$ cat config.mk
export PLATFORM = ihp-sg13g2
export DESIGN_NAME = sata_link_tx_mux
export DESIGN_NICKNAME = d
export VERILOG_FILES = /design/src/rtl/sata_defs_pkg.sv /design/src/rtl/sata_align_timer.sv /design/src/rtl/sata_link_tx_mux.sv
export SDC_FILE = /design/constraint.sdc
export NUM_CORES = 1
export LEC_CHECK = 0
export BUFFER_PORTS_ARGS = -buffer_cell sg13g2_buf_1
export CAP_MARGIN = 25
export CORE_UTILIZATION = 40
export CTS_BUF_LIST = sg13g2_buf_2
export DETAILED_ROUTE_END_ITERATION = 6
export PLACE_DENSITY = 0.75
export SYNTH_ARGS = -nofsm -noshare
export SYNTH_HDL_FRONTEND = slang
export SYNTH_SLANG_ARGS = --single-unit
$ cat constraint.sdc
create_clock -name clk -period 1.9 [get_ports clk]
set_clock_uncertainty 0.05 [all_clocks]
set_input_delay 0.475 -clock clk [delete_from_list [all_inputs] [get_ports clk]]
set_output_delay 0.475 -clock clk [all_outputs]
set_load 0.02 [all_outputs]
$ cat src/rtl/sata_defs_pkg.sv
// Shared SATA link-layer primitive encodings, dword type flags and tx mux state type.
package sata_defs_pkg;

    localparam logic [31:0] ALIGN_PRIM = 32'h7B4A_4ABC;
    localparam logic [31:0] HOLD_PRIM  = 32'hD5D5_AA7C;
    localparam logic [31:0] SYNC_PRIM  = 32'hB5B5_957C;

    localparam logic DWORD_IS_PRIM = 1'b1;
    localparam logic DWORD_IS_DATA = 1'b0;

    typedef enum logic {
        S_ALIGN = 1'b0,
        S_PASS  = 1'b1
    } tx_mux_state_t;

endpackage

$ cat src/rtl/sata_align_timer.sv
// ALIGN period timer: modulo-ALIGN_PERIOD counter advanced only on accepted output dwords.
// Zero latency: align_slot reflects the current count; a stalled enable freezes the count.
module sata_align_timer #(
    parameter int ALIGN_PERIOD = 256,
    parameter int ALIGN_BURST  = 2
) (
    input  logic clk,
    input  logic reset,
    input  logic en,
    output logic align_slot
);

    localparam int CW = (ALIGN_PERIOD > 2) ? $clog2(ALIGN_PERIOD) : 1;
    localparam logic [CW-1:0] CNT_LAST  = CW'(ALIGN_PERIOD - 1);
    localparam logic [CW-1:0] CNT_BURST = CW'(ALIGN_BURST);

    logic [CW-1:0] cnt;

    always_ff @(posedge clk or posedge reset) begin
        if (reset) begin
            cnt <= '0;
        end else if (en) begin
            cnt <= (cnt == CNT_LAST) ? '0 : cnt + CW'(1);
        end
    end

    assign align_slot = (cnt < CNT_BURST);

endmodule

$ cat src/rtl/sata_link_tx_mux.sv
// Link tx scheduler: periodic ALIGN burst, frame data or requested primitive (ALIGN only with SATA_TX_ALIGN_INSERT_EN).
// One cycle latency from selection to registered o_data; everything holds while o_ready=0, d_ready only on accepted data.
module sata_link_tx_mux
    import sata_defs_pkg::*;
#(
    parameter int ALIGN_PERIOD = 256,
    parameter int ALIGN_BURST  = 2
) (
    input  logic        clk,
    input  logic        reset,
    input  logic [31:0] prim_code,
    input  logic        data_sel,
    input  logic [31:0] d_data,
    input  logic        d_valid,
    output logic        d_ready,
    output logic [31:0] o_data,
    output logic        o_datak,
    input  logic        o_ready,
    output logic        align_active
);

    if (ALIGN_BURST < 1 || ALIGN_PERIOD <= ALIGN_BURST) begin : g_param_check
        $error("sata_link_tx_mux: need 1 <= ALIGN_BURST < ALIGN_PERIOD");
    end

    tx_mux_state_t state;
    logic [31:0]   nxt_data;
    logic          nxt_datak;
    logic          nxt_align;

`ifdef SATA_TX_ALIGN_INSERT_EN
    logic align_slot;

    sata_align_timer #(
        .ALIGN_PERIOD (ALIGN_PERIOD),
        .ALIGN_BURST  (ALIGN_BURST)
    ) u_align_timer (
        .clk        (clk),
        .reset      (reset),
        .en         (o_ready),
        .align_slot (align_slot)
    );

    // The period counter is the state: the burst window is exactly cnt < ALIGN_BURST.
    assign state = align_slot ? S_ALIGN : S_PASS;
`else
    assign state = S_PASS;
`endif

    always_comb begin
        nxt_data  = prim_code;
        nxt_datak = DWORD_IS_PRIM;
        nxt_align = 1'b0;
        d_ready   = 1'b0;
        unique case (state)
            S_ALIGN: begin
                nxt_data  = ALIGN_PRIM;
                nxt_align = 1'b1;
            end
            S_PASS: begin
                if (data_sel && d_valid) begin
                    nxt_data  = d_data;
                    nxt_datak = DWORD_IS_DATA;
                    d_ready   = o_ready && !reset;
                end else if (data_sel) begin
                    nxt_data  = HOLD_PRIM;
                end
            end
            default: begin
                nxt_data = SYNC_PRIM;
            end
        endcase
    end

    always_ff @(posedge clk or posedge reset) begin
        if (reset) begin
            o_data       <= SYNC_PRIM;
            o_datak      <= DWORD_IS_PRIM;
            align_active <= 1'b0;
        end else if (o_ready) begin
            o_data       <= nxt_data;
            o_datak      <= nxt_datak;
            align_active <= nxt_align;
        end
    end

endmodule

==> reports/summary.txt, run 1 <==
STA
------------------------------------------------------------------------------------------------------
RSZ-0062 raised after global routing                                                                no
Final Hold Viols                                                                                     0
Slew at the pin closest to its max-slew limit                                                 0.252 ns
Max-slew violation count                                                                             0
Worst max-slew margin expressed relative to the limit                                            0.899
Setup WS post-layout                                                                          0.399 ns
Pins over their fanout limit                                                                         0
Shortest clock period the worst path allows after layout                                       1.50 ns
Share of the clock period used by the worst path                                                 0.790
Post-Route Setup TNS                                                                              0 ns
Upper clock frequency limit                                                                  0.666 GHz
Final Setup Violations                                                                               0

DETAILED ROUTING
------------------------------------------------------------------------------------------------------
Post-detailed-route via-to-cell ratio                                                             5.10
DRT antenna net count                                                                                0
Iteration-0 DRC Markers                                                                             74
Router iterations before antenna repair                                                              4
Total DRC errors in the routed layout                                                                0
Number of vias in the routed layout                                                               1612
WL per Instance                                                                                24.0 um
Overall routed net length                                                                      7.57 mm

LOGIC SYNTHESIS
------------------------------------------------------------------------------------------------------
Yosys warns                                                                                          1
Largest area contributor in the synthesized netlist                                           dfrbpq_1
Number of standard cells after synthesis                                                           190
Post-synthesis net count                                                                           259
Primary flip-flop cell chosen by synthesis mapping                                            dfrbpq_1
Cells taking the most area after synthesis                                                dfrbpq_1 48%, mux2_1 10%, o21ai_1 5.4%
Netlist area before placement                                                                 3340 um2
Share of synthesized area occupied by flip-flops and latches                                     0.484
Most instantiated cells after synthesis                                                   33 x dfrbpq_1, 26 x inv_1, 20 x o21ai_1
Most frequent cell after synthesis                                                            dfrbpq_1
Unique masters post-synth                                                                           20
Total of flip-flops plus latches after synthesis                                                    33
Avg Inst Size Synth                                                                           17.6 um2
Area share of the largest cell type after synthesis                                              0.484

POWER AND IR DROP
------------------------------------------------------------------------------------------------------
Internal power                                                                               0.00122 W
Reported net switching power                                                                0.000329 W
Leakage Power                                                                                   256 nW
Power Density                                                                               382 nW/um2
Clk pwr share                                                                                    0.171
Comb pwr share                                                                                   0.165
Switching portion of total power                                                                 0.212
Sequential share of power                                                                        0.664
Peak supply drop                                                                               2380 uV

LAYOUT
------------------------------------------------------------------------------------------------------
Layout overhead on the synthesized area                                                          21.6%
Final Net Count                                                                                    380
Final std cell area, no fill                                                                  4070 um2
Antenna cells                                                                                        0
Layout cell share with drive strength beyond 1                                                  0.0316
Count of non-filler cells in the finished layout                                                   316

GLOBAL ROUTE
------------------------------------------------------------------------------------------------------
Largest net degree at the start of global routing                                                    9
First-pass GRT wire length                                                                     11.8 mm
Number of global-route vias before repair                                                         1695
Number of antenna violations at the first check in global routing                                    0
Overall track demand over capacity in global routing                                            0.0694
Leftover overflow at the end of global routing                                                       0

OUTCOME
------------------------------------------------------------------------------------------------------
Result of the run                                                                         complete, no violations

PLACED DESIGN
------------------------------------------------------------------------------------------------------
Placer Congestion                                                                                0.544
DP Cell Count                                                                                      300
Area after DPL                                                                                3950 um2
Setup Slack @ Placement                                                                       0.306 ns
Port-buffer cells                                                                                  102
Final HPWL from detailed placement                                                             6.41 mm

FLOORPLAN
------------------------------------------------------------------------------------------------------
Number of placement rows                                                                            23
Chip Width                                                                                      126 um
Overall die area                                                                             16000 um2
Number of primary I/O pins                                                                         104
Core box area                                                                                 7890 um2
Number of well taps                                                                                  0
Initial Utilization                                                                              0.424
Die Y                                                                                           126 um

WORST HOLD PATH
------------------------------------------------------------------------------------------------------
Worst hold-check path type                                                                register to register

CLOCK NETWORK
------------------------------------------------------------------------------------------------------
Buffer count from post-CTS setup fixing                                                              0
Clock Tree Buf Depth                                                                                 2
Sink count of the clock tree                                                                        33
Clock network latency to the later pin of the worst-skew pair                                  0.24 ns
Clock transition at the register clock pins on the worst setup and hold paths after CTS        0.05 ns
PostCTS Resize Cnt                                                                                   0
CTS tree                                                                                          done
Root Buffer Master                                                                               buf_2
Number of buffers inserted during clock tree synthesis                                               9
Hold buffer count at CTS                                                                             0
CTS H-Tree Depth                                                                                     3

WORST SETUP PATH
------------------------------------------------------------------------------------------------------
Arrival time worst endpoint                                                                    0.98 ns
Critical Path End Type                                                                    primary output
Largest stage delay on the critical path                                                       0.19 ns
Critical Path Start Type                                                                    input port
Most repeated library cell on the critical path                                                  buf_1
Crit path required time                                                                        1.37 ns
Buf/Inv on CP                                                                                        2
Crit path cell chain                                                                      buf_1, and4_1, buf_1
Category of cells accounting for the largest share of critical-path delay                 buffers and inverters
Minimum setup slack among reg-to-reg paths                                                     1.39 ns
Maximum fanout along the worst path                                                                  8
Slowest CP cell                                                                                 and4_1
Worst setup path category                                                                 input port to primary output

JOB
------------------------------------------------------------------------------------------------------
Max cap viols                                                                                        0

## final timing paths
| path | startpoint | end | cells after the start |
|---|---|---|---|
| worst min register to register | o_data[12]$_DFFE_PP1P_ | o_data[12]$_DFFE_PP1P_ | 2 |
| worst max register to register | o_datak$_DFFE_PP1P_ | o_datak$_DFFE_PP1P_ | 2 |
| max in group asynchronous | reset | o_data[12]$_DFFE_PP1P_ | 4 |
| worst min-delay path | o_data[12]$_DFFE_PP1P_ | o_data[12]$_DFFE_PP1P_ | 2 |
| worst max-delay path | o_ready | d_ready | 3 |
| min in group asynchronous | reset | o_data[15]$_DFFE_PP1P_ | 2 |
## worst min-delay path, delay by kind of cell (launching register included)
kind | cells | cell delay [ns]
flops | 1 | 0.18
compound gates | 1 | 0.05
buf+inv | 1 | 0.04
## flip-flops by register name, summed over array words and instances, names as in the netlist
register	flops
o_data	32
o_datak	1
## layout by cell type (no fill, tap or decap), drive strengths merged
master / instances
a21oi: 8
a22oi: 13
and2: 8
and4: 1
buf: 136
dfrbpq: 33
inv: 34
mux2: 19
nand2b: 5
nand3: 11
nand3b: 14
nor2: 8
nor2b: 5
o21ai: 20
tielo: 1
## power groups by stage
stage	Combinational, W	Sequential, W	Clock (W)
after floorplan	0.000163	0.00106	0
after global placement	0.000254	0.00104	0
after detailed placement	0.000260	0.00105	0
after CTS	0.000261	0.00103	0.000279
after global routing	0.000285	0.00104	0.000317
final	0.000256	0.00103	0.000266
## routing by layer
layer / global-route usage / part of all wire / vias to the layer above / wire, um
Metal1: - / - / 904 / -
Metal5: 0 / 0 / - / 0
Metal2: 0.188 / 0.57 / 682 / 4330
Metal3: 0.100 / 0.41 / 26 / 3120
Metal4: 0 / 0.015 / 0 / 114
## per-stage QoR
step,hold slack (ns),utilization,total power (W)
after global placement,0.231,0.501,0.00130
after floorplan,0.249,-,0.00122
after detailed placement,0.233,0.501,0.00131
after global routing,0.276,0.516,0.00164
final,0.244,0.516,0.00155
after CTS,0.250,0.516,0.00157
## cell families (layout without fill, tap and decap cells)
kind of cell,Yosys count,after routing,synth area share
AND/OR/NAND/NOR,52,52,0.154
multiplexers,19,19,0.103
AO/OA/AOI/OAI,41,41,0.118
other,1,1,0.00217
flip-flops,33,33,0.484
buffers and inverters,44,170,0.139
## final cells by class
class                           count  area, um2
Inverter                           27        149
Timing Repair Buffer              127        922
Fill cell                         468       3820
Tie cell                            1       7.26
Clock buffer                        9       81.6
Multi-Input combinational cell    112       1250
Clock inverter                      7       38.1
Sequential cell                    33       1620
(Power assumes the default switching activity.)
==> run 2: changes to the inputs <==
Settings changed: ABC_AREA from default to 1, PLACE_DENSITY 0.75 to 0.77.
Clock period 1.9 ns to 1.3 ns, I/O delays scaled along.
==> run 2 against run 1 <==
Effect of this change:
- first-iteration DRC count decreased by 6.8%
- utilization rose by 2.2 points
- sequential share of layout area is 2.0 points lower
- cell count grew 20%
- register-to-register slack got worse by 0.65 ns
- power grew 45%
- die area is 0.94% higher
- global-route usage shrank 0.11 points
- synthesized cell count increased by 29%
- sequential power increased by 46%
- clock power is 47% higher
- worst hold slack worse by 0.062 ns
- largest power group unchanged
- highest routed layer unchanged
==> reports/summary.txt, run 2 <==
DETAILED ROUTING
------------------------------------------------------------------------------------------------------
WL per Instance                                                                                20.5 um   -15%
Overall routed net length                                                                      7.75 mm   +2.4%
Router iterations before antenna repair                                                              4   unchanged
Iteration-0 DRC Markers                                                                             69   -6.8%
DRT antenna net count                                                                                0   unchanged
Post-detailed-route via-to-cell ratio                                                             4.76   -6.7%
Total DRC errors in the routed layout                                                                0   unchanged
Number of vias in the routed layout                                                               1804   +12%

FLOORPLAN
------------------------------------------------------------------------------------------------------
Number of well taps                                                                                  0   unchanged
Core box area                                                                                 7970 um2   +1.1%
Number of primary I/O pins                                                                         104   unchanged
Initial Utilization                                                                              0.425   +0.00102
Die Y                                                                                           127 um   +0.47%
Number of placement rows                                                                            23   unchanged
Chip Width                                                                                      127 um   +0.47%
Overall die area                                                                             16100 um2   +0.94%

CLOCK NETWORK
------------------------------------------------------------------------------------------------------
CTS tree                                                                                          done
CTS H-Tree Depth                                                                                     3   unchanged
Number of buffers inserted during clock tree synthesis                                               9   unchanged
PostCTS Resize Cnt                                                                                   0   unchanged
Hold buffer count at CTS                                                                             0   unchanged
Root Buffer Master                                                                               buf_2
Clock transition at the register clock pins on the worst setup and hold paths after CTS        0.06 ns   about the same
Clock Tree Buf Depth                                                                                 2   unchanged
Sink count of the clock tree                                                                        33   unchanged
Buffer count from post-CTS setup fixing                                                              0   unchanged
Clock network latency to the later pin of the worst-skew pair                                  0.25 ns   about the same

STA
------------------------------------------------------------------------------------------------------
Upper clock frequency limit                                                                  0.890 GHz
Worst max-slew margin expressed relative to the limit                                            0.915   +0.0153
RSZ-0062 raised after global routing                                                                no
Post-Route Setup TNS                                                                              0 ns   unchanged
Final Setup Violations                                                                               0   unchanged
Max-slew violation count                                                                             0   unchanged
Slew at the pin closest to its max-slew limit                                                 0.214 ns   -0.0383 ns
Shortest clock period the worst path allows after layout                                       1.12 ns
Final Hold Viols                                                                                     0   unchanged
Pins over their fanout limit                                                                         0   unchanged
Share of the clock period used by the worst path                                                 0.864

GLOBAL ROUTE
------------------------------------------------------------------------------------------------------
Overall track demand over capacity in global routing                                            0.0683   -0.00114
Number of antenna violations at the first check in global routing                                    0   unchanged
Largest net degree at the start of global routing                                                    9   unchanged
Leftover overflow at the end of global routing                                                       0   unchanged
Number of global-route vias before repair                                                         1935   +14%
First-pass GRT wire length                                                                     11.9 mm   +1.5%

LAYOUT
------------------------------------------------------------------------------------------------------
Antenna cells                                                                                        0   unchanged
Layout overhead on the synthesized area                                                          26.6%
Most frequent standard cell in the layout excluding fill and tap cells                           buf_1
Largest registers                                                                         o_data (32), o_datak (1)
Final Net Count                                                                                    443   +17%
Most used cells in the layout excluding fill and tap cells                                125 x buf_1, 68 x nand2_1, 39 x nor2_1
Reg with most FFs                                                                               o_data
Max FFs per register                                                                                32   unchanged
Layout cell share with drive strength beyond 1                                                  0.0818   +0.0501

JOB
------------------------------------------------------------------------------------------------------
Max cap viols                                                                                        0   unchanged

POWER AND IR DROP
------------------------------------------------------------------------------------------------------
Leakage Power                                                                                   243 nW   -5.0%
Power Density                                                                               527 nW/um2   +38%
Total design power                                                                           0.00226 W   +45%
Peak supply drop                                                                               9170 uV   +290%

WORST SETUP PATH
------------------------------------------------------------------------------------------------------
Crit path required time                                                                        0.93 ns   -0.44 ns
Arrival time worst endpoint                                                                    0.75 ns   -0.23 ns
Maximum fanout along the worst path                                                                  5   -3
Worst setup path category                                                                 input port to primary output
Critical Path End Type                                                                    primary output
Critical Path Start Type                                                                    input port

LOGIC SYNTHESIS
------------------------------------------------------------------------------------------------------
Most frequent cell after synthesis                                                             nand2_1
Yosys warns                                                                                          1   unchanged
Primary flip-flop cell chosen by synthesis mapping                                            dfrbpq_1
Largest area contributor in the synthesized netlist                                           dfrbpq_1
Total of flip-flops plus latches after synthesis                                                    33   unchanged
Cells taking the most area after synthesis                                                dfrbpq_1 48%, nand2_1 15%, nor2_1 8.4%
Avg Inst Size Synth                                                                           13.8 um2   -22%
Post-synthesis net count                                                                           315   +22%
Most instantiated cells after synthesis                                                   68 x nand2_1, 39 x nor2_1, 33 x dfrbpq_1
Area share of the largest cell type after synthesis                                              0.477   -0.00629
Number of standard cells after synthesis                                                           246   +29%
Netlist area before placement                                                                 3390 um2   +1.3%
Unique masters post-synth                                                                           18   -10%
Share of synthesized area occupied by flip-flops and latches                                     0.477   -0.00629

PLACED DESIGN
------------------------------------------------------------------------------------------------------
Port-buffer cells                                                                                  102   unchanged
Final HPWL from detailed placement                                                             6.59 mm   +2.7%
Placer Congestion                                                                                0.566   +4.1%

OUTCOME
------------------------------------------------------------------------------------------------------
Result of the run                                                                         complete, no violations

WORST HOLD PATH
------------------------------------------------------------------------------------------------------
Worst hold-check path type                                                                input port to register

-- run 2: cell types whose count changed after synthesis, moves of 8 or more --
| cell | delta |
|---|---|
| a22oi_1 | -13 |
| o21ai_1 | -19 |
| and2_1 | -8 |
| mux2_1 | -19 |
| nand2b_2 | +11 |
| a21oi_1 | +11 |
| nand3b_1 | -14 |
| nor2b_1 | +11 |
| nand2_1 | +68 |
| nor2_1 | +31 |
-- run 2: cells by family after synthesis --
kind of cell	synth area share
buffers and inverters	0.103
DFF	0.477
other	0.00214
and+or+nand+nor	0.364
AOI/OAI and AO/OA	0.0536
-- run 2: final cells by class --
type	count	area, um2
Fill cell	495	3680
Sequential cell	33	1620
Multi-Input combinational cell	170	1410
Timing Repair Buffer	130	967
Inverter	29	163
Clock buffer	9	81.6
Clock inverter	7	38.1
Tie cell	1	7.26
-- run 2: routing by layer --
metal   part of all wire  wire length, um  global-route usage  vias to the layer above
Metal1                 -                -                   -                     1020
Metal2              0.49             3770               0.155                      758
Metal3              0.49             3830               0.119                       26
Metal4             0.019              148             0.00324                        0
Metal5                 0                0                   0                        -
-- run 2: report_power, final --
part	internal [W]	switching, W
registers	0.00148	0.0000229
logic	0.000147	0.000221
clock network	0.000152	0.000240
-- run 2: metrics by stage --
| step | hold WS [ns] | worst slack, ns | instance area [um2] | util | instances |
|---|---|---|---|---|---|
| 3_5_place_dp | 0.236 | 0.0889 | 4170 | 0.523 | 363 |
| 5_1_grt | 0.151 | 0.123 | 4290 | 0.538 | 379 |
| 3_3_place_gp | 0.233 | 0.112 | 4170 | 0.523 | 363 |
| 2_1_floorplan | 0.221 | 0.145 | 3390 | - | 246 |
| 4_1_cts | 0.162 | 0.167 | 4290 | 0.538 | 379 |
| 6_report | 0.182 | 0.177 | 4290 | 0.538 | 379 |
-- run 2: path summary, 6_finish.rpt --
check / start / end / cells after the start / slack, ns
worst max-delay path: o_ready / d_ready / 6 / 0.18
worst min-delay path: d_data[19] / o_data[19]$_DFFE_PP0P_ / 3 / 0.18
worst max register to register: o_data[20]$_DFFE_PP1P_ / o_data[20]$_DFFE_PP1P_ / 4 / 0.74
worst min register to register: o_data[29]$_DFFE_PP1P_ / o_data[29]$_DFFE_PP1P_ / 2 / 0.25
max in group asynchronous: reset / o_data[20]$_DFFE_PP1P_ / 4 / 0.56
min in group asynchronous: reset / o_data[1]$_DFFE_PP0P_ / 2 / 0.32
-- run 2: critical path, cell delays in order --
cell,delay (ns)
buf_1,0.07
inv_2,0.05
nor2_2,0.07
inv_2,0.04
nor2_1,0.06
buf_1,0.13
==> run 3: changes to the inputs <==
Settings changed: CORE_UTILIZATION 40 to 30, PLACE_DENSITY 0.77 to 0.61, SYNTH_HIERARCHICAL from default to 1.
==> run 3 against run 2 <==
Effect of this change:
- cell area increased by 0.13%
- clock-buffer cell count did not move
- utilization is 14 points lower
- largest power group unchanged
- power grew 0.15%
==> reports/summary.txt, run 3 <==
PLACED DESIGN
------------------------------------------------------------------------------------------------------
Final HPWL from detailed placement                                                             6.78 mm   +3.0%
Placer Congestion                                                                                0.562   -0.76%
Setup Slack @ Placement                                                                      0.0768 ns   -0.0121 ns
Port-buffer cells                                                                                  102   unchanged

DETAILED ROUTING
------------------------------------------------------------------------------------------------------
Metal3 Routed Length                                                                           3.69 mm   -3.7%
Router iterations before antenna repair                                                              4   unchanged
Metal4 routed WL                                                                                 21 um   -86%
Iteration-0 DRC Markers                                                                             58   -16%
Total DRC errors in the routed layout                                                                0   unchanged
WL per Instance                                                                                21.4 um   +4.5%
Number of vias in the routed layout                                                               1738   -3.7%
Post-detailed-route via-to-cell ratio                                                             4.60   -3.4%
Length of routed wiring on Metal2                                                              4.37 mm   +16%
Overall routed net length                                                                      8.08 mm   +4.2%
DRT antenna net count                                                                                0   unchanged

WORST SETUP PATH
------------------------------------------------------------------------------------------------------
Critical Path End Type                                                                    primary output
Arrival time worst endpoint                                                                    0.74 ns   about the same
Maximum fanout along the worst path                                                                  2   -3
Critical Path Start Type                                                                    input port
Worst flop-to-flop path startpoint                                                        o_data[31]$_DFFE_PP1P_
Depth of the worst register-to-register path                                                         4   unchanged
Worst setup path category                                                                 input port to primary output
Minimum setup slack among reg-to-reg paths                                                     0.73 ns   about the same
Launching element of the worst setup path                                                     data_sel
Destination of the worst register-to-register timing path                                 o_data[31]$_DFFE_PP1P_
Capture point of the critical path                                                             d_ready
Crit path required time                                                                        0.93 ns   about the same

STA
------------------------------------------------------------------------------------------------------
Upper clock frequency limit                                                                  0.896 GHz   +0.58%
Final Setup Violations                                                                               0   unchanged
Post-Route Setup TNS                                                                              0 ns   unchanged
Max-slew violation count                                                                             0   unchanged
Final Hold Viols                                                                                     0   unchanged
Pins over their fanout limit                                                                         0   unchanged
Slew at the pin closest to its max-slew limit                                                 0.244 ns   +0.0299 ns
Shortest clock period the worst path allows after layout                                       1.12 ns   -0.00651 ns
Worst max-slew margin expressed relative to the limit                                            0.903   -0.0119
RSZ-0062 raised after global routing                                                                no
Setup WS post-layout                                                                          0.184 ns   +0.00651 ns
Share of the clock period used by the worst path                                                 0.859   -0.00501

LAYOUT
------------------------------------------------------------------------------------------------------
Most frequent standard cell in the layout excluding fill and tap cells                           buf_1
Reg with most FFs                                                                               o_data
Antenna cells                                                                                        0   unchanged
Layout overhead on the synthesized area                                                          26.7%
Most used cells in the layout excluding fill and tap cells                                125 x buf_1, 68 x nand2_1, 39 x nor2_1
Max FFs per register                                                                                32   unchanged
Final Net Count                                                                                    442   -0.23%
Largest registers                                                                         o_data (32), o_datak (1)
Layout cell share with drive strength beyond 1                                                  0.0794   -0.00243

CLOCK NETWORK
------------------------------------------------------------------------------------------------------
Root Buffer Master                                                                               buf_2
Sink count of the clock tree                                                                        33   unchanged
CTS tree                                                                                          done
Buffer count from post-CTS setup fixing                                                              0   unchanged
Hold buffer count at CTS                                                                             0   unchanged
Clock transition at the register clock pins on the worst setup and hold paths after CTS        0.06 ns   about the same
PostCTS Resize Cnt                                                                                   0   unchanged
Number of buffers inserted during clock tree synthesis                                               9   unchanged
Clock network latency to the later pin of the worst-skew pair                                  0.25 ns   about the same
Clock Tree Buf Depth                                                                                 2   unchanged
CTS H-Tree Depth                                                                                     3   unchanged

POWER AND IR DROP
------------------------------------------------------------------------------------------------------
Peak supply drop                                                                               5220 uV   -43%
Power Density                                                                               527 nW/um2   about the same
Leakage Power                                                                                   418 nW   +72%

FLOORPLAN
------------------------------------------------------------------------------------------------------
Die Y                                                                                           141 um   +11%
Core box area                                                                                10800 um2   +35%
Chip Width                                                                                      141 um   +11%
Number of placement rows                                                                            27   +17%
Initial Utilization                                                                              0.314   -0.111
Overall die area                                                                             20000 um2   +24%
Number of well taps                                                                                  0   unchanged
Number of primary I/O pins                                                                         104   unchanged

GLOBAL ROUTE
------------------------------------------------------------------------------------------------------
Overall track demand over capacity in global routing                                            0.0582   -0.0100
Number of global-route vias before repair                                                         1925   -0.52%
Leftover overflow at the end of global routing                                                       0   unchanged
Number of antenna violations at the first check in global routing                                    0   unchanged
First-pass GRT wire length                                                                     12.5 mm   +5.3%
Largest net degree at the start of global routing                                                    9   unchanged

JOB
------------------------------------------------------------------------------------------------------
Max cap viols                                                                                        0   unchanged

LOGIC SYNTHESIS
------------------------------------------------------------------------------------------------------
Yosys warns                                                                                          3   +2
Simple logic cell fraction of the synthesized area                                               0.364   unchanged
Area share of the largest cell type after synthesis                                              0.477   unchanged
Share of synthesized area occupied by flip-flops and latches                                     0.477   unchanged
Number of standard cells after synthesis                                                           246   unchanged
Synthesized-area fraction occupied by ao, oa, aoi and oai cells                                 0.0536   unchanged
Mux cell area share after synthesis                                                                  0   unchanged
Total of flip-flops plus latches after synthesis                                                    33   unchanged
Most frequent cell after synthesis                                                             nand2_1
Unique masters post-synth                                                                           18   unchanged
Largest family of logic cells by synthesized area                                         simple AND/OR/NAND/NOR gates
Netlist area before placement                                                                 3390 um2   unchanged
Post-synthesis net count                                                                           315   unchanged
Cells taking the most area after synthesis                                                dfrbpq_1 48%, nand2_1 15%, nor2_1 8.4%
Largest area contributor in the synthesized netlist                                           dfrbpq_1
Xor and xnor area share after synthesis                                                              0   unchanged
Primary flip-flop cell chosen by synthesis mapping                                            dfrbpq_1
Most instantiated cells after synthesis                                                   68 x nand2_1, 39 x nor2_1, 33 x dfrbpq_1
Avg Inst Size Synth                                                                           13.8 um2   unchanged

OUTCOME
------------------------------------------------------------------------------------------------------
Result of the run                                                                         complete, no violations

WORST HOLD PATH
------------------------------------------------------------------------------------------------------
Worst hold-check path type                                                                input port to register

## run 3: cell counts after synthesis
No cell type changed its count.
## run 3: worst max-delay path, cell delays in order
cell and delay [ns]:
buf_1 0.08, nand2_2 0.05, nor2_2 0.07, inv_2 0.04
nor2_1 0.05, buf_1 0.13
## run 3: final cells by class
cell class                      instances  area (um2)
Clock buffer                            9        81.6
Clock inverter                          7        38.1
Fill cell                             714        6480
Inverter                               29         163
Multi-Input combinational cell        170        1410
Sequential cell                        33        1620
Tie cell                                1        7.26
Timing Repair Buffer                  129         973
## run 3: per-stage QoR
stage                     power, W  hold WS (ns)  cell area, um2  cells   util
final                      0.00226         0.184            4290    378  0.398
after global routing       0.00238         0.151            4290    378  0.398
after detailed placement   0.00189         0.234            4170    362  0.387
after global placement     0.00189         0.232            4170    362  0.387
after floorplan            0.00174         0.221            3390    246      -
after CTS                  0.00229         0.168            4290    378  0.398
## run 3: how the worst min path moves through the flow
| stage | from | end | slack (ns) | depth (start not counted) |
|---|---|---|---|---|
| floorplan | o_data[10]$_DFFE_PP1P_ | o_data[10]$_DFFE_PP1P_ | 0.22 | 2 |
| global placement | o_datak$_DFFE_PP1P_ | o_datak$_DFFE_PP1P_ | 0.23 | 2 |
| detailed placement | o_data[10]$_DFFE_PP1P_ | o_data[10]$_DFFE_PP1P_ | 0.23 | 2 |
| CTS | d_data[0] | o_data[0]$_DFFE_PP0P_ | 0.17 | 3 |
| global route | d_data[14] | o_data[14]$_DFFE_PP0P_ | 0.15 | 3 |
| finish | d_data[0] | o_data[0]$_DFFE_PP0P_ | 0.18 | 3 |
## run 3: kinds of logic (layout without fill, tap and decap cells)
family                 count (synthesis)  in the layout
AND/OR/NAND/NOR                      150            150
flip-flops                            33             33
AO/OA/AOI/OAI                         20             20
other                                  1              1
buffers and inverters                 42            174
## run 3: routing by layer
layer,share of wire,track usage
Metal2,0.54,0.139
Metal3,0.46,0.0980
Metal4,0.0026,0
Metal5,0,0
## run 3: where the power goes
group,switching (W),total [W],internal [W]
sequential,0.0000225,0.00150,0.00148
clock,0.000244,0.000397,0.000152
combinational,0.000218,0.000366,0.000148
